### src/rtl/eth_test_pkg.sv
// Shared definitions for the 10GBASE-R loopback test sequencer.
//   state_e     : FSM state encoding (4-bit)
//   fail_code_t : fail reason reported on fail_code
//   DEF_*       : default values for the sequencer timing parameters
//   is_active   : states in which a test is considered in progress
//   is_busy     : states other than the idle/result states
package eth_test_pkg;

    typedef enum logic [3:0] {
        ST_IDLE      = 4'd0,
        ST_WAIT_LINK = 4'd1,
        ST_SETTLE    = 4'd2,
        ST_CLEAR     = 4'd3,
        ST_RUN       = 4'd4,
        ST_DRAIN     = 4'd5,
        ST_REPORT    = 4'd6,
        ST_PASS      = 4'd7,
        ST_FAIL      = 4'd8
    } state_e;

    typedef logic [1:0] fail_code_t;

    localparam fail_code_t FC_NONE         = 2'd0;
    localparam fail_code_t FC_DATA         = 2'd1;
    localparam fail_code_t FC_LINK_LOST    = 2'd2;
    localparam fail_code_t FC_LINK_TIMEOUT = 2'd3;

    localparam int unsigned DEF_CNT_W         = 32;
    localparam logic [31:0] DEF_LINK_TIMEOUT  = 32'd156250000;
    localparam logic [31:0] DEF_SETTLE_CYCLES = 32'd1024;
    localparam logic [31:0] DEF_DRAIN_CYCLES  = 32'd256;

    function automatic logic is_active(input state_e s);
        return s inside {ST_WAIT_LINK, ST_SETTLE, ST_CLEAR, ST_RUN, ST_DRAIN};
    endfunction

    function automatic logic is_busy(input state_e s);
        return !(s inside {ST_IDLE, ST_PASS, ST_FAIL});
    endfunction

endpackage

### src/rtl/sync_2ff.sv
// 1-bit two-flop synchronizer for an asynchronous level input.
//   clk_i : destination clock
//   rst_i : asynchronous active-high reset, clears both flops
//   d_i   : asynchronous input
//   q_o   : synchronized output (two clk_i edges of latency)
module sync_2ff (
    input  logic clk_i,
    input  logic rst_i,
    input  logic d_i,
    output logic q_o
);

    logic meta_q;
    logic sync_q;

    always_ff @(posedge clk_i or posedge rst_i) begin
        if (rst_i) begin
            meta_q <= 1'b0;
            sync_q <= 1'b0;
        end else begin
            meta_q <= d_i;
            sync_q <= meta_q;
        end
    end

    assign q_o = sync_q;

endmodule

### src/rtl/eth_test_sequencer.sv
// Sequencer for one 10GBASE-R loopback test run: waits for PMA lock, lets
// the link settle, clears the checker, enables the generator for run_len
// cycles, drains in-flight traffic and reports pass/fail.
//   clk, reset                : clock, asynchronous active-high reset
//   start, stop               : one-cycle run begin / abort pulses
//   run_len                   : run length in cycles (0 treated as 1)
//   tx_pma_ready, rx_pma_ready: asynchronous PMA lock indications
//   mon_err_in                : checker error strobe
//   gen_enable, mon_clear     : generator enable, one-cycle checker clear
//   mon_active, mon_done      : test in progress, one-cycle end pulse
//   mon_error, fail_code      : sticky fail flag and reason
//   err_count                 : saturating count of counted errors
//   busy                      : FSM not in IDLE/PASS/FAIL
module eth_test_sequencer
    import eth_test_pkg::*;
#(
    parameter int unsigned      CNT_W         = DEF_CNT_W,
    parameter logic [CNT_W-1:0] LINK_TIMEOUT  = CNT_W'(DEF_LINK_TIMEOUT),
    parameter logic [CNT_W-1:0] SETTLE_CYCLES = CNT_W'(DEF_SETTLE_CYCLES),
    parameter logic [CNT_W-1:0] DRAIN_CYCLES  = CNT_W'(DEF_DRAIN_CYCLES)
) (
    input  logic             clk,
    input  logic             reset,
    input  logic             start,
    input  logic             stop,
    input  logic [CNT_W-1:0] run_len,
    input  logic             tx_pma_ready,
    input  logic             rx_pma_ready,
    input  logic             mon_err_in,
    output logic             gen_enable,
    output logic             mon_clear,
    output logic             mon_active,
    output logic             mon_done,
    output logic             mon_error,
    output logic [1:0]       fail_code,
    output logic [15:0]      err_count,
    output logic             busy
);

    logic tx_rdy_s;
    logic rx_rdy_s;
    logic link;

    sync_2ff u_sync_tx (
        .clk_i (clk),
        .rst_i (reset),
        .d_i   (tx_pma_ready),
        .q_o   (tx_rdy_s)
    );

    sync_2ff u_sync_rx (
        .clk_i (clk),
        .rst_i (reset),
        .d_i   (rx_pma_ready),
        .q_o   (rx_rdy_s)
    );

    assign link = tx_rdy_s & rx_rdy_s;

    state_e           state_q, state_d;
    logic [CNT_W-1:0] cnt_q, cnt_d;
    logic [CNT_W-1:0] len_q, len_d;
    logic             mon_error_q, mon_error_d;
    fail_code_t       fail_code_q, fail_code_d;
    logic [15:0]      err_count_q, err_count_d;
    logic             gen_enable_q, mon_clear_q, mon_active_q, mon_done_q, busy_q;
    logic             expired;

    // A phase loaded with N ends on the cycle the counter reads 1, so the
    // phase occupies exactly N cycles.
    assign expired = (cnt_q <= CNT_W'(1));

    always_ff @(posedge clk or posedge reset) begin
        if (reset) begin
            state_q <= ST_IDLE;
        end else begin
            state_q <= state_d;
        end
    end

    always_comb begin
        state_d     = state_q;
        cnt_d       = (cnt_q != '0) ? cnt_q - CNT_W'(1) : '0;
        len_d       = len_q;
        mon_error_d = mon_error_q;
        fail_code_d = fail_code_q;
        err_count_d = err_count_q;

        // Evaluated before the state case so a link loss in the same cycle
        // overrides the data-error code.
        if ((state_q == ST_RUN || state_q == ST_DRAIN) && mon_err_in) begin
            if (err_count_q != 16'hFFFF) begin
                err_count_d = err_count_q + 16'd1;
            end
            mon_error_d = 1'b1;
            if (fail_code_q == FC_NONE) begin
                fail_code_d = FC_DATA;
            end
        end

        case (state_q)
            ST_IDLE, ST_PASS, ST_FAIL: begin
                if (start) begin
                    len_d       = (run_len == '0) ? CNT_W'(1) : run_len;
                    mon_error_d = 1'b0;
                    fail_code_d = FC_NONE;
                    err_count_d = '0;
                    cnt_d       = LINK_TIMEOUT;
                    state_d     = ST_WAIT_LINK;
                end
            end
            ST_WAIT_LINK: begin
                if (stop) begin
                    state_d = ST_IDLE;
                end else if (link) begin
                    cnt_d   = SETTLE_CYCLES;
                    state_d = ST_SETTLE;
                end else if (expired) begin
                    mon_error_d = 1'b1;
                    fail_code_d = FC_LINK_TIMEOUT;
                    state_d     = ST_REPORT;
                end
            end
            ST_SETTLE: begin
                if (!link) begin
                    cnt_d   = LINK_TIMEOUT;
                    state_d = ST_WAIT_LINK;
                end else if (stop) begin
                    state_d = ST_IDLE;
                end else if (expired) begin
                    state_d = ST_CLEAR;
                end
            end
            ST_CLEAR: begin
                cnt_d   = len_q;
                state_d = ST_RUN;
            end
            ST_RUN: begin
                if (!link) begin
                    mon_error_d = 1'b1;
                    fail_code_d = FC_LINK_LOST;
                    state_d     = ST_REPORT;
                end else if (stop || expired) begin
                    cnt_d   = DRAIN_CYCLES;
                    state_d = ST_DRAIN;
                end
            end
            ST_DRAIN: begin
                if (!link) begin
                    mon_error_d = 1'b1;
                    fail_code_d = FC_LINK_LOST;
                    state_d     = ST_REPORT;
                end else if (expired) begin
                    state_d = ST_REPORT;
                end
            end
            ST_REPORT: begin
                state_d = mon_error_q ? ST_FAIL : ST_PASS;
            end
            default: begin
                state_d = ST_IDLE;
            end
        endcase
    end

    // Per-state outputs are registered from the next state so they line up
    // with the state register without any input-to-output combinational path.
    always_ff @(posedge clk or posedge reset) begin
        if (reset) begin
            cnt_q        <= '0;
            len_q        <= '0;
            mon_error_q  <= 1'b0;
            fail_code_q  <= FC_NONE;
            err_count_q  <= '0;
            gen_enable_q <= 1'b0;
            mon_clear_q  <= 1'b0;
            mon_active_q <= 1'b0;
            mon_done_q   <= 1'b0;
            busy_q       <= 1'b0;
        end else begin
            cnt_q        <= cnt_d;
            len_q        <= len_d;
            mon_error_q  <= mon_error_d;
            fail_code_q  <= fail_code_d;
            err_count_q  <= err_count_d;
            gen_enable_q <= (state_d == ST_RUN);
            mon_clear_q  <= (state_d == ST_CLEAR);
            mon_active_q <= is_active(state_d);
            mon_done_q   <= (state_d == ST_REPORT);
            busy_q       <= is_busy(state_d);
        end
    end

    assign gen_enable = gen_enable_q;
    assign mon_clear  = mon_clear_q;
    assign mon_active = mon_active_q;
    assign mon_done   = mon_done_q;
    assign mon_error  = mon_error_q;
    assign fail_code  = fail_code_q;
    assign err_count  = err_count_q;
    assign busy       = busy_q;

endmodule
### config.mk
export PLATFORM = asap7
export DESIGN_NAME = eth_test_sequencer
export DESIGN_NICKNAME = d
export VERILOG_FILES = /design/src/rtl/eth_test_pkg.sv /design/src/rtl/sync_2ff.sv /design/src/rtl/eth_test_sequencer.sv
export SDC_FILE = /design/constraint.sdc
export NUM_CORES = 1
export LEC_CHECK = 0
export ABC_CLOCK_PERIOD_IN_PS = 285
export BUFFER_PORTS_ARGS = -buffer_cell BUFx4_ASAP7_75t_R
export CAP_MARGIN = 25
export CORE_ASPECT_RATIO = 0.5
export CORE_UTILIZATION = 55
export CORNER = BC
export DETAILED_ROUTE_END_ITERATION = 8
export GPL_TIMING_DRIVEN = 0
export PLACE_DENSITY_LB_ADDON = 0.2
export RECOVER_POWER = 50
export SETUP_SLACK_MARGIN = 10.0
export SYNTH_ARGS = -nofsm -noshare
export SYNTH_HDL_FRONTEND = slang
export SYNTH_SLANG_ARGS = --single-unit
### constraint.sdc
# times in ps, capacitances in fF
create_clock -name clk -period 285 [get_ports clk]
set_input_delay 57 -clock clk [delete_from_list [all_inputs] [get_ports clk]]
set_output_delay 57 -clock clk [all_outputs]
set_load 0.5 [all_outputs]
* After elaboration in Yosys (flattened, before gate mapping) *
Cells that the tools add are included.

operators by class
  add/sub/neg operators = 2
  $lt $le $gt $ge = 1
  equal/unequal tests = 17
  multiplexer cells = 40
  bitwise gates (word level) = 1
  reductions and logical operators = 14

operator list
  operator                                              number
  2-to-1 mux 32 bit                                     8
  case mux 32 bit (5 select lines)                      1
  2-to-1 mux 16 bit                                     4
  2-to-1 mux 4 bit                                      11
  == test 4 x 3 -> 1 bit, second input constant         8
  <= comparator 32 x 1 -> 1 bit, second input constant  1
  zero test 32 bit                                      1
  nonzero test 32 bit                                   1
  subtractor 32 x 1 -> 32 bit, second input constant    1
  case mux 4 bit (7 select lines)                       1
  adder 16 x 1 -> 16 bit, second input constant         1
  == test 4 x 2 -> 1 bit, second input constant         4
  != test 16 bit, second input constant                 1
  2-to-1 mux 2 bit                                      7
  == test 4 x 1 -> 1 bit, second input constant         2
  == test 4 bit, second input constant                  2
  zero test 4 bit                                       2
  2-to-1 mux 1 bit                                      6
  case mux 2 bit (3 select lines)                       1
  nonzero test 5 bit                                    1
  case mux 1 bit (3 select lines)                       1
  nonzero test 3 bit                                    1
  OR reduction 3 bit                                    1
  zero test 2 bit                                       1
  6 further kinds                                       7

storage, ports and cells
  register bits = 96
  bits of input ports = 39
  output and inout port bits = 24
  logic and storage cells = 90

* Longest topological paths before layout *
Gate-level depths: netlist (run 1).

  depth after elaboration = 8
  depth in mapped cells = 9

* Hierarchy *
A second synthesis (run 1) with hierarchy kept.

second synthesis, totals
  cells, all modules = 525
  area, all modules = 79.986 um^2

modules (own cells, without submodules)
  module              times used  cells an instance  area an instance (um^2)  sequential area each (um^2)
  eth_test_sequencer  1           513                77.945                   34.875
  sync_2ff            2           6                  1.021                    0.758

* Worst setup path after synthesis (run 1) *
OpenSTA, ideal clock, no wires.

  path type = register -> register
  start point = reg err_count_q[1], in the netlist err_count[1]
  end point = reg err_count_q[14], in the netlist err_count[14]
  setup time = 14.8 ps
  arrival = 211.1 ps
  setup slack = 59.1 ps
  cell stages (with the launch flop) = 8
  path buffers = 1
  cells stage by stage = DFFASRHQNx1 -> OR5x1 -> BUFx3 -> OR3x1 -> OR3x2 -> OR3x1 -> NAND2x1 -> AND3x2

on the way
  longest elaborated chain between the ends = 5
  elaborated cells between the ends (all ways) = 6

RTL lines
  item                                                             RTL line                                            text
  from (decl)                                                      eth_test_sequencer.sv:65                            logic [15:0] err_count_q, err_count_d;
  from (signal assigned)                                           eth_test_sequencer.sv:185                           err_count_q <= err_count_d;
  adder 16 x 1 -> 16 bit / != test 16 bit (equally long branches)  eth_test_sequencer.sv:93, eth_test_sequencer.sv:92
  2-to-1 mux 16 bit *                                              eth_test_sequencer.sv:92                            if (err_count_q != 16'hFFFF) begin
  2-to-1 mux 16 bit *                                              eth_test_sequencer.sv:91                            if ((state_q == ST_RUN || state_q == ST_DRAIN) && mon_err_in) begin
  2-to-1 mux 16 bit                                                eth_test_sequencer.sv:103                           if (start) begin
  2-to-1 mux 16 bit *                                              eth_test_sequencer.sv:101                           case (state_q)
  net err_count_d[14]                                              eth_test_sequencer.sv:65

Mark *: on every way through the listed nets, which the timed path passes. The rest lies on a longest branch.
A chain may end at the register's enable or synchronous reset.

* Worst setup path after layout (run 1) *
  start point = reg cnt_q[1]
  end point = reg cnt_q[7]

on the way
  longest elaborated chain between the ends = 5
  elaborated cells between the ends (all ways) = 12

RTL lines
  item                                                          RTL line                                              text
  from (decl)                                                   eth_test_sequencer.sv:61                              logic [CNT_W-1:0] cnt_q, cnt_d;
  from (signal assigned)                                        eth_test_sequencer.sv:181                             cnt_q <= cnt_d;
  subtractor 32 x 1 -> 32 bit (tied with other cells)           eth_test_sequencer.sv:83                              cnt_d = (cnt_q != '0) ? cnt_q - CNT_W'(1) : '0;
  2-to-1 mux 32 bit / logical OR 1 bit (equally long branches)  eth_test_sequencer.sv:83, eth_test_sequencer.sv:143
  2-to-1 mux 32 bit (on tied branches)                          eth_test_sequencer.sv:143, eth_test_sequencer.sv:115
  2-to-1 mux 32 bit (on tied branches)                          eth_test_sequencer.sv:139, eth_test_sequencer.sv:113
  case mux 32 bit (5 select lines) *                            eth_test_sequencer.sv:101
  net cnt_d[7]                                                  eth_test_sequencer.sv:61

Marks and branches as above.

==> results.yml, run 1 <==
timing:
  drv_slew: 0
  rsz0062_at_grt: "no"
  setup_viol_count_final: 0
  final_hold_viol_count: 0
  fin_skew_ps: 4.51
  tightest_slew_ps: 160
  period_share: 0.897
  min_period_ps: 256
  finalSetupTns_ps: 0
  slew-limit-headroom: 0.501
  fmax_mhz: 3910
final_layout:
  antenna_cells: 0
  areaGrowthSynthToFinish_pct: 18.2
  instances_no_fill: 745
  post-route-util: 0.677
  nNetsFinal: 719
  mostFrequentLayoutCells: "DFFASRHQNx1 (96), TIEHIx1 (96), BUFx4 (71), NAND2x1 (55), OA21x2 (44)"
  fillers: 749
  layout-drive-gt1-share: 0.309
  final_area_um2: 91.8
setup_path:
  r2r_end: "cnt_q[7]"
  r2r-start: "cnt_q[1]"
  reg2reg_slack_ps: 29
  critical_path_class: "reg2reg"
  critPathMaxFanout: 10
  required_ps: 320
  worstRegToRegCells: 7
  crit_arrival_ps: 291
  worstSetupEndpointType: "flop"
  critPathLaunchType: "flop"
worst_hold_path:
  hp-start: "rx_pma_ready"
  min_path_cells: 1
  min_path_type: "in2reg"
  min_to: "u_sync_rx.meta_q"
synthesis:
  synth_cell_types: 41
  ys_ff_latch: 96
  synth_cells: 510
  synthesis.area_um2: 77.7
  synth_top_area_share: 0.469
  synthArstFlopShare: 1.00
  seq_area_frac_synth: 0.469
  synthTopCellsByArea: "DFFASRHQNx1 (47%), NAND2x1 (6.2%), OA21x2 (5.8%)"
  syn_avg_cell_area_um2: 0.152
  yosysTopAreaCell: "DFFASRHQNx1"
  synth_warnings: 1
  synthFlopType: "DFFASRHQNx1"
die:
  rows: 30
  chipHeight_um: 10.4
  core_um2: 136
  initial_core_util: 0.573
  die-area_um2: 196
  ios: 63
  dieWidth_um: 18.8
detailed_routing:
  wirelength_um: 1590
  initialDrtViolationCount: 188
  routed_via_density: 7.54
  vias: 5621
  drt_first_pass_iters: 4
  ant_nets: 0
  drc: 0
  wl_per_cell_um: 2.13
global_routing:
  grt_usage: 0.102
  grt_overflow_total: 0
  grt_max_degree: 39
  grt_first_pass_wirelength_um: 2520
  grt_pass1_vias: 5096
clocking:
  postCtsSetupBuffers: 0
  numCtsBuffers: 9
  clock-sinks: 96
  cts.path.max_buffers: 2
  cts-hold-fix-buffers: 0
  root_buffer: "BUFx4"
  clock_latency_ps: 50
  clk_pin_slew_ps: 24
  htreeDepth: 3
  cts_tree: "done"
  cts-resized-gates: 0
pwr:
  seqPwrFrac: 0.348
  p_per_area_mw_per_mm2: 29600
  p_sw_frac: 0.410
  peakVddDrop_mv: 7.83
  switchingPower_w: 0.00111
  internal-power_w: 0.00160
  leakage_nw: 46.1
  clkPwrFrac: 0.111
  combPwrFrac: 0.541
  finalPower_w: 0.00272
placement:
  io_buffers: 62
  dp_hpwl_um: 1180
  post_dp_cell_area_um2: 90.5
  place.gp.congestion: 0.640
  placedCellCount: 729
flow_run:
  max_cap_viol_count: 0
run_status:
  status: "complete, no violations"
## sequential cells by signal (all words and copies together) (netlist names)
register and cells:
busy 1, cnt_q 32, err_count 16, fail_code 2, gen_enable 1, len_q 32
mon_active 1, mon_clear 1, mon_done 1, mon_error 1, state_q 4, u_sync_rx.meta_q 1
u_sync_rx.q_o 1, u_sync_tx.meta_q 1, u_sync_tx.q_o 1
## cell usage after synthesis, types with 2 or more instances
cell,number
OR3x1,15
OA222x2,2
XNOR2x2,8
AO32x1,5
NOR2x1,14
INVx1,40
OA211x2,11
OAI22x1,21
OR5x1,7
XOR2x2,12
BUFx3,3
AND4x1,18
OR2x2,9
BUFx6f,3
AOI21x1,13
AND3x1,32
AND2x2,9
NAND3x1,2
OA21x2,44
AO211x2,2
OR4x1,19
AO21x2,2
AND5x1,5
NAND2x1,55
AO21x1,15
BUFx2,20
DFFASRHQNx1,96
AOI22x1,3
OAI21x1,13
## final cells by class
class                           count  area (um^2)  area share
Sequential cell                    96         36.4       0.397
Clock buffer                       11         1.27      0.0138
Multi-Input combinational cell    346         37.3       0.406
Tap cell                           60         1.75      0.0191
Tie cell                           96         4.20      0.0458
Clock inverter                      5        0.467     0.00508
Inverter                           41         1.81      0.0197
Timing Repair Buffer               64         6.47      0.0705
Buffer                             26         2.16      0.0235
## worst max-delay path by stage
| stage | start | endpoint | slack (ps) | depth (start not counted) |
|---|---|---|---|---|
| global placement | reset | len_q[6] | -8 | 2 |
| floorplan | reset | busy | 52 | 1 |
| CTS | cnt_q[1] | cnt_q[7] | 35 | 7 |
| detailed placement | cnt_q[8] | cnt_q[11] | 39 | 7 |
| finish | cnt_q[1] | cnt_q[7] | 29 | 7 |
| global route | cnt_q[1] | cnt_q[7] | 25 | 7 |
## worst max-delay path, stage by stage, from the launching register on
cell	delay [ps]
DFFASRHQNx1	58
AND4x1	30
AND2x2	24
BUFx2	27
NAND3x1	46
OAI21x1	21
AO21x1	21
AOI22x1	11
## metrics by stage
| step | setup slack, ps | hold slack (ps) |
|---|---|---|
| after floorplan | 52.2 | 30.8 |
| after detailed placement | 39.1 | 31.3 |
| after global routing | 24.8 | 6.46 |
| final | 29.5 | 9.56 |
| after global placement | -7.87 | 30.9 |
| after CTS | 35.2 | 7.91 |
## power groups by stage
stage	combinational [W]	sequential (W)	clock, W
after detailed placement	0.00145	0.000956	0
final	0.00147	0.000946	0.000303
after CTS	0.00146	0.000943	0.000305
after floorplan	0.00126	0.000937	0
after global placement	0.00144	0.000958	0
after global routing	0.00152	0.000958	0.000316
## cell families (layout without fill, tap and decap cells)
logic type                after synthesis  in the layout  synth area share
and+or+nand+nor                       190            190             0.232
xor gates and xnor gates               21             21            0.0436
AOI/OAI and AO/OA                     135            135             0.204
other                                   1             96          0.000563
buffers and inverters                  67            147            0.0511
DFF                                    96             96             0.469
## layer usage
metal	up-vias	routed length, um	part of all wire	GRT usage
M1	2067	-	-	-
M2	3089	612	0.38	0.264
M3	425	730	0.46	0.184
M4	40	211	0.13	0.0310
M5	0	36	0.023	0.0235
M6	0	0	0	0
M7	-	0	0	0
No activity file was read; power rests on OpenSTA's default activity.
==> run 2, diff against run 1 <==
--- a/config.mk
+++ b/config.mk
@@ -7,13 +7,13 @@
 export LEC_CHECK = 0
 export ABC_CLOCK_PERIOD_IN_PS = 285
 export BUFFER_PORTS_ARGS = -buffer_cell BUFx4_ASAP7_75t_R
-export CAP_MARGIN = 25
+export CAP_MARGIN = 20
 export CORE_ASPECT_RATIO = 0.5
 export CORE_UTILIZATION = 55
 export CORNER = BC
 export DETAILED_ROUTE_END_ITERATION = 8
 export GPL_TIMING_DRIVEN = 0
-export PLACE_DENSITY_LB_ADDON = 0.2
+export PLACE_DENSITY = 0.8
 export RECOVER_POWER = 50
 export SETUP_SLACK_MARGIN = 10.0
 export SYNTH_ARGS = -nofsm -noshare
==> run 2 against run 1 <==
Compared with the run above:
- combinational power hardly changed
- non-clock buffer count unchanged
- core utilization decreased by 0.054 points
- critical endpoint unchanged
==> results.yml, run 2 (synthesis results as in run 1) <==
global_routing:
  grt_max_degree: 42
  grt_first_pass_wirelength_um: 2500
  grt_pass1_vias: 4962
  grt_usage: 0.101
  grt_overflow_total: 0
timing:
  fin_skew_ps: 5.11
  tightest_slew_ps: 147
  rsz0062_at_grt: "no"
  period_share: 0.903
  fmax_mhz: 3890
  min_period_ps: 257
  drv_slew: 0
  slew-limit-headroom: 0.539
  layout_setup_ws_ps: 27.7
  final_hold_viol_count: 0
  setup_viol_count_final: 0
placement:
  dp_slack_ps: 38.0
  io_buffers: 62
  place.gp.congestion: 0.640
  dp_hpwl_um: 1190
detailed_routing:
  ant_nets: 0
  vias: 5882
  drc: 0
  wirelength_um: 1600
  routed_via_density: 7.91
  wl_per_cell_um: 2.15
  drt_first_pass_iters: 3
  initialDrtViolationCount: 128
run_status:
  status: "complete, no violations"
setup_path:
  required_ps: 320
  worstSetupEndpointType: "flop"
  crit_arrival_ps: 292
  critPathMaxFanout: 10
  critPathLaunchType: "flop"
  critical_path_class: "reg2reg"
final_layout:
  nNetsFinal: 719
  fillers: 738
  layout-drive-gt1-share: 0.308
  post-route-util: 0.676
  areaGrowthSynthToFinish_pct: 18.1
  mostFrequentLayoutCells: "DFFASRHQNx1 (96), TIEHIx1 (96), BUFx4 (71), NAND2x1 (55), OA21x2 (44)"
  antenna_cells: 0
pwr:
  leakage_nw: 46.1
  peakVddDrop_mv: 8.00
  p_per_area_mw_per_mm2: 29600
clocking:
  numCtsBuffers: 9
  cts_tree: "done"
  clk_pin_slew_ps: 22
  cts-hold-fix-buffers: 0
  root_buffer: "BUFx4"
  cts-resized-gates: 0
  clock_latency_ps: 51
  htreeDepth: 3
  cts.path.max_buffers: 2
  postCtsSetupBuffers: 0
  clock-sinks: 96
die:
  initial_core_util: 0.573
  chipHeight_um: 10.4
  die-area_um2: 196
  dieWidth_um: 18.8
  core_um2: 136
  rows: 30
  ios: 63
worst_hold_path:
  min_path_type: "in2reg"
flow_run:
  max_cap_viol_count: 0
## run 2: layout make-up
class	instances	area, um^2	share of cell area
multi-input cells	346	37.3	0.406
flip-flops and latches	96	36.4	0.397
repair buffers	64	6.47	0.0706
tie cells	96	4.20	0.0458
plain buffers	26	2.16	0.0235
inverters	41	1.81	0.0197
well taps	60	1.75	0.0191
clock buffers	11	1.33	0.0145
clock inverters	4	0.335	0.00366
## run 2: final timing paths
check                            startpoint               end  slack [ps]  cells after the start
min reg2reg                u_sync_rx.meta_q     u_sync_rx.q_o          31                      1
max reg2reg                        cnt_q[0]          cnt_q[7]          28                      7
min in group asynchronous             reset      err_count[6]          45                      2
max                                cnt_q[0]          cnt_q[7]          28                      7
min                            tx_pma_ready  u_sync_tx.meta_q           9                      1
max in group asynchronous             reset          len_q[2]          62                      4
## run 2: routing by layer
layer  routed length [um]  GRT usage  up-vias
M1                      -          -     2067
M2                    588      0.264     3234
M3                    723      0.180      539
M4                    249     0.0330       42
M5                     38     0.0209        0
M6                      0          0        0
M7                      0          0        -
## run 2: power breakdown
part	switching [W]	internal, W	total [W]	leakage [nW]
clock	0.000173	0.000124	0.000297	1.31
combinational	0.000743	0.000728	0.00147	33.9
sequential	0.000185	0.000757	0.000942	10.9
total	0.00110	0.00161	0.00271	46.1
## run 2: worst max-delay path, cell delays in order, from the launching register on
cell and delay [ps]:
DFFASRHQNx1 58, AND4x1 29, AND2x2 24, BUFx2 27, NAND3x1 46, OAI21x1 21
AO21x1 21, AOI22x1 11
## run 2: per-stage QoR
stage	instance area (um^2)	hold slack, ps	cells	setup TNS, ps	total power (W)
floorplan	81.8	30.8	605	0	0.00220
global placement	89.9	30.9	727	-687	0.00240
detailed placement	90.5	31.1	729	0	0.00241
CTS	92.2	8.51	744	0	0.00270
global route	91.7	7.17	744	0	0.00279
finish	91.7	8.77	744	0	0.00271
==> run 3, diff against run 2 <==
--- a/config.mk
+++ b/config.mk
@@ -15,6 +15,7 @@
 export GPL_TIMING_DRIVEN = 0
 export PLACE_DENSITY = 0.8
 export RECOVER_POWER = 50
+export REMOVE_ABC_BUFFERS = 1
 export SETUP_SLACK_MARGIN = 10.0
 export SYNTH_ARGS = -nofsm -noshare
 export SYNTH_HDL_FRONTEND = slang
==> run 3 against run 2 <==
Compared with the run above:
- sequential cell count unchanged
- clock power down 3%
- global-route usage shrank 0.56 points
- register-to-register slack lost 10 ps
==> results.yml, run 3 (synthesis results as in run 1) <==
timing:
  fmax_mhz: 3740
  whs_ps: 9.74
  rsz0062_at_grt: "no"
  tightest_slew_ps: 146
  fin_skew_ps: 4.35
  drv_slew: 0
  min_period_ps: 268
  slew-limit-headroom: 0.544
  setup_viol_count_final: 0
  layout_setup_ws_ps: 17.3
  final_hold_viol_count: 0
  period_share: 0.939
pwr:
  switchingPower_w: 0.00110
  finalPower_w: 0.00268
  peakVddDrop_mv: 7.93
  p_per_area_mw_per_mm2: 29400
  seqPwrFrac: 0.359
  combPwrFrac: 0.534
  p_sw_frac: 0.410
  clkPwrFrac: 0.107
  internal-power_w: 0.00158
  leakage_nw: 45.8
setup_path:
  max_stage_delay_ps: 57
  crit_top_cell: "AND4x1"
  crit_arrival_ps: 310
  required_ps: 328
  critPathMaxFanout: 20
  critPathLaunchType: "flop"
  critical_path_class: "reg2reg"
  crit_slowest_cell: "DFFASRHQNx1"
  crit_chain: "AND4x1, AND4x1, AO31x2, AND2x2, AO21x2, OAI22x1"
  worstSetupEndpointType: "flop"
global_routing:
  grt_pass1_vias: 4959
  grt_max_degree: 44
  grt_usage: 0.0950
  grt_overflow_total: 0
  grt_first_pass_wirelength_um: 2410
final_layout:
  multi_input_area_um2: 37.4
  nNetsFinal: 704
  final_area_um2: 91.0
  areaGrowthSynthToFinish_pct: 17.2
  layout-drive-gt1-share: 0.293
  register_area_um2: 36.4
  fillers: 727
  antenna_cells: 0
  mostFrequentLayoutCells: "DFFASRHQNx1 (96), TIEHIx1 (96), BUFx4 (71), NAND2x1 (55), OA21x2 (44)"
  post-route-util: 0.671
placement:
  post_dp_cell_area_um2: 89.1
  io_buffers: 62
  dp_slack_ps: -33.2
  place.gp.congestion: 0.586
  dp_hpwl_um: 1060
clocking:
  root_buffer: "BUFx4"
  clock_latency_ps: 50
  clock-sinks: 96
  cts-hold-fix-buffers: 0
  clk_pin_slew_ps: 21
  numCtsBuffers: 9
  cts.path.max_buffers: 2
  cts_tree: "done"
  htreeDepth: 3
detailed_routing:
  vias: 5536
  drt_first_pass_iters: 4
  ant_nets: 0
  wirelength_um: 1500
  wl_per_cell_um: 2.05
  drc: 0
  routed_via_density: 7.58
  initialDrtViolationCount: 142
die:
  rows: 30
  dieWidth_um: 18.8
  initial_core_util: 0.573
  die-area_um2: 196
  chipHeight_um: 10.4
  ios: 63
  core_um2: 136
worst_hold_path:
  min_path_type: "in2reg"
run_status:
  status: "complete, no violations"
flow_run:
  max_cap_viol_count: 0
## run 3: cell types whose count changed in the layout (fill, tap and decap cells not counted), sizes merged
| cell | before | now |
|---|---|---|
| BUF | 101 | 84 |
| INV | 45 | 46 |
| AO21 | 17 | 19 |
## run 3: layout make-up
cell class                 count  area share
tap                           60      0.0192
tie                           96      0.0461
multi-input combinational    348       0.411
clock inverter                 5     0.00513
timing repair buffer          73      0.0855
inverter                      41      0.0199
sequential                    96       0.400
clock buffer                  11      0.0128
## run 3: worst max-delay path: cells and delay by family, from the launching register on
kind	cells	cell delay, ps
DFF	1	57
and+or+nand+nor	3	104
AOI/OAI and AO/OA	3	92
## run 3: power by group through the flow
stage          logic (W)  clock network [W]  registers (W)
6_report         0.00143           0.000287       0.000961
5_1_grt          0.00148           0.000304       0.000973
4_1_cts          0.00139           0.000291       0.000966
3_5_place_dp     0.00137                  0       0.000981
3_3_place_gp     0.00138                  0       0.000983
2_1_floorplan    0.00121                  0       0.000956
## run 3: worst paths after layout
check	depth (start not counted)	to	slack, ps	start
worst max-delay path	6	cnt_q[17]	17	cnt_q[24]
worst min-delay path	1	u_sync_tx.meta_q	10	tx_pma_ready
worst max register to register	6	cnt_q[17]	17	cnt_q[24]
worst min register to register	1	u_sync_tx.q_o	31	u_sync_tx.meta_q
max in group asynchronous	3	cnt_q[12]	136	reset
min in group asynchronous	2	len_q[17]	39	reset
## run 3: per-layer routing
layer,part of all wire,routed length [um],global-route usage,up-vias
M7,0,0,0,-
M6,0,0,0,0
M2,0.39,583,0.242,3060
M5,0.023,35,0.0214,2
M3,0.46,695,0.176,393
M4,0.12,181,0.0302,40
M1,-,-,-,2041
## run 3: through the flow
| step | TNS, ps | cells |
|---|---|---|
| CTS | 0 | 725 |
| global route | 0 | 730 |
| finish | 0 | 730 |
| floorplan | -5741 | 579 |
| global placement | -9592 | 701 |
| detailed placement | -496 | 706 |
## run 3: timing repair
action / CTS / global route
pin swaps: 1 / 0
resized for setup: 0 / 0
endpoints found under the setup margin: 38 / 20
gates cloned: 2 / 0
setup buffers: 1 / 5
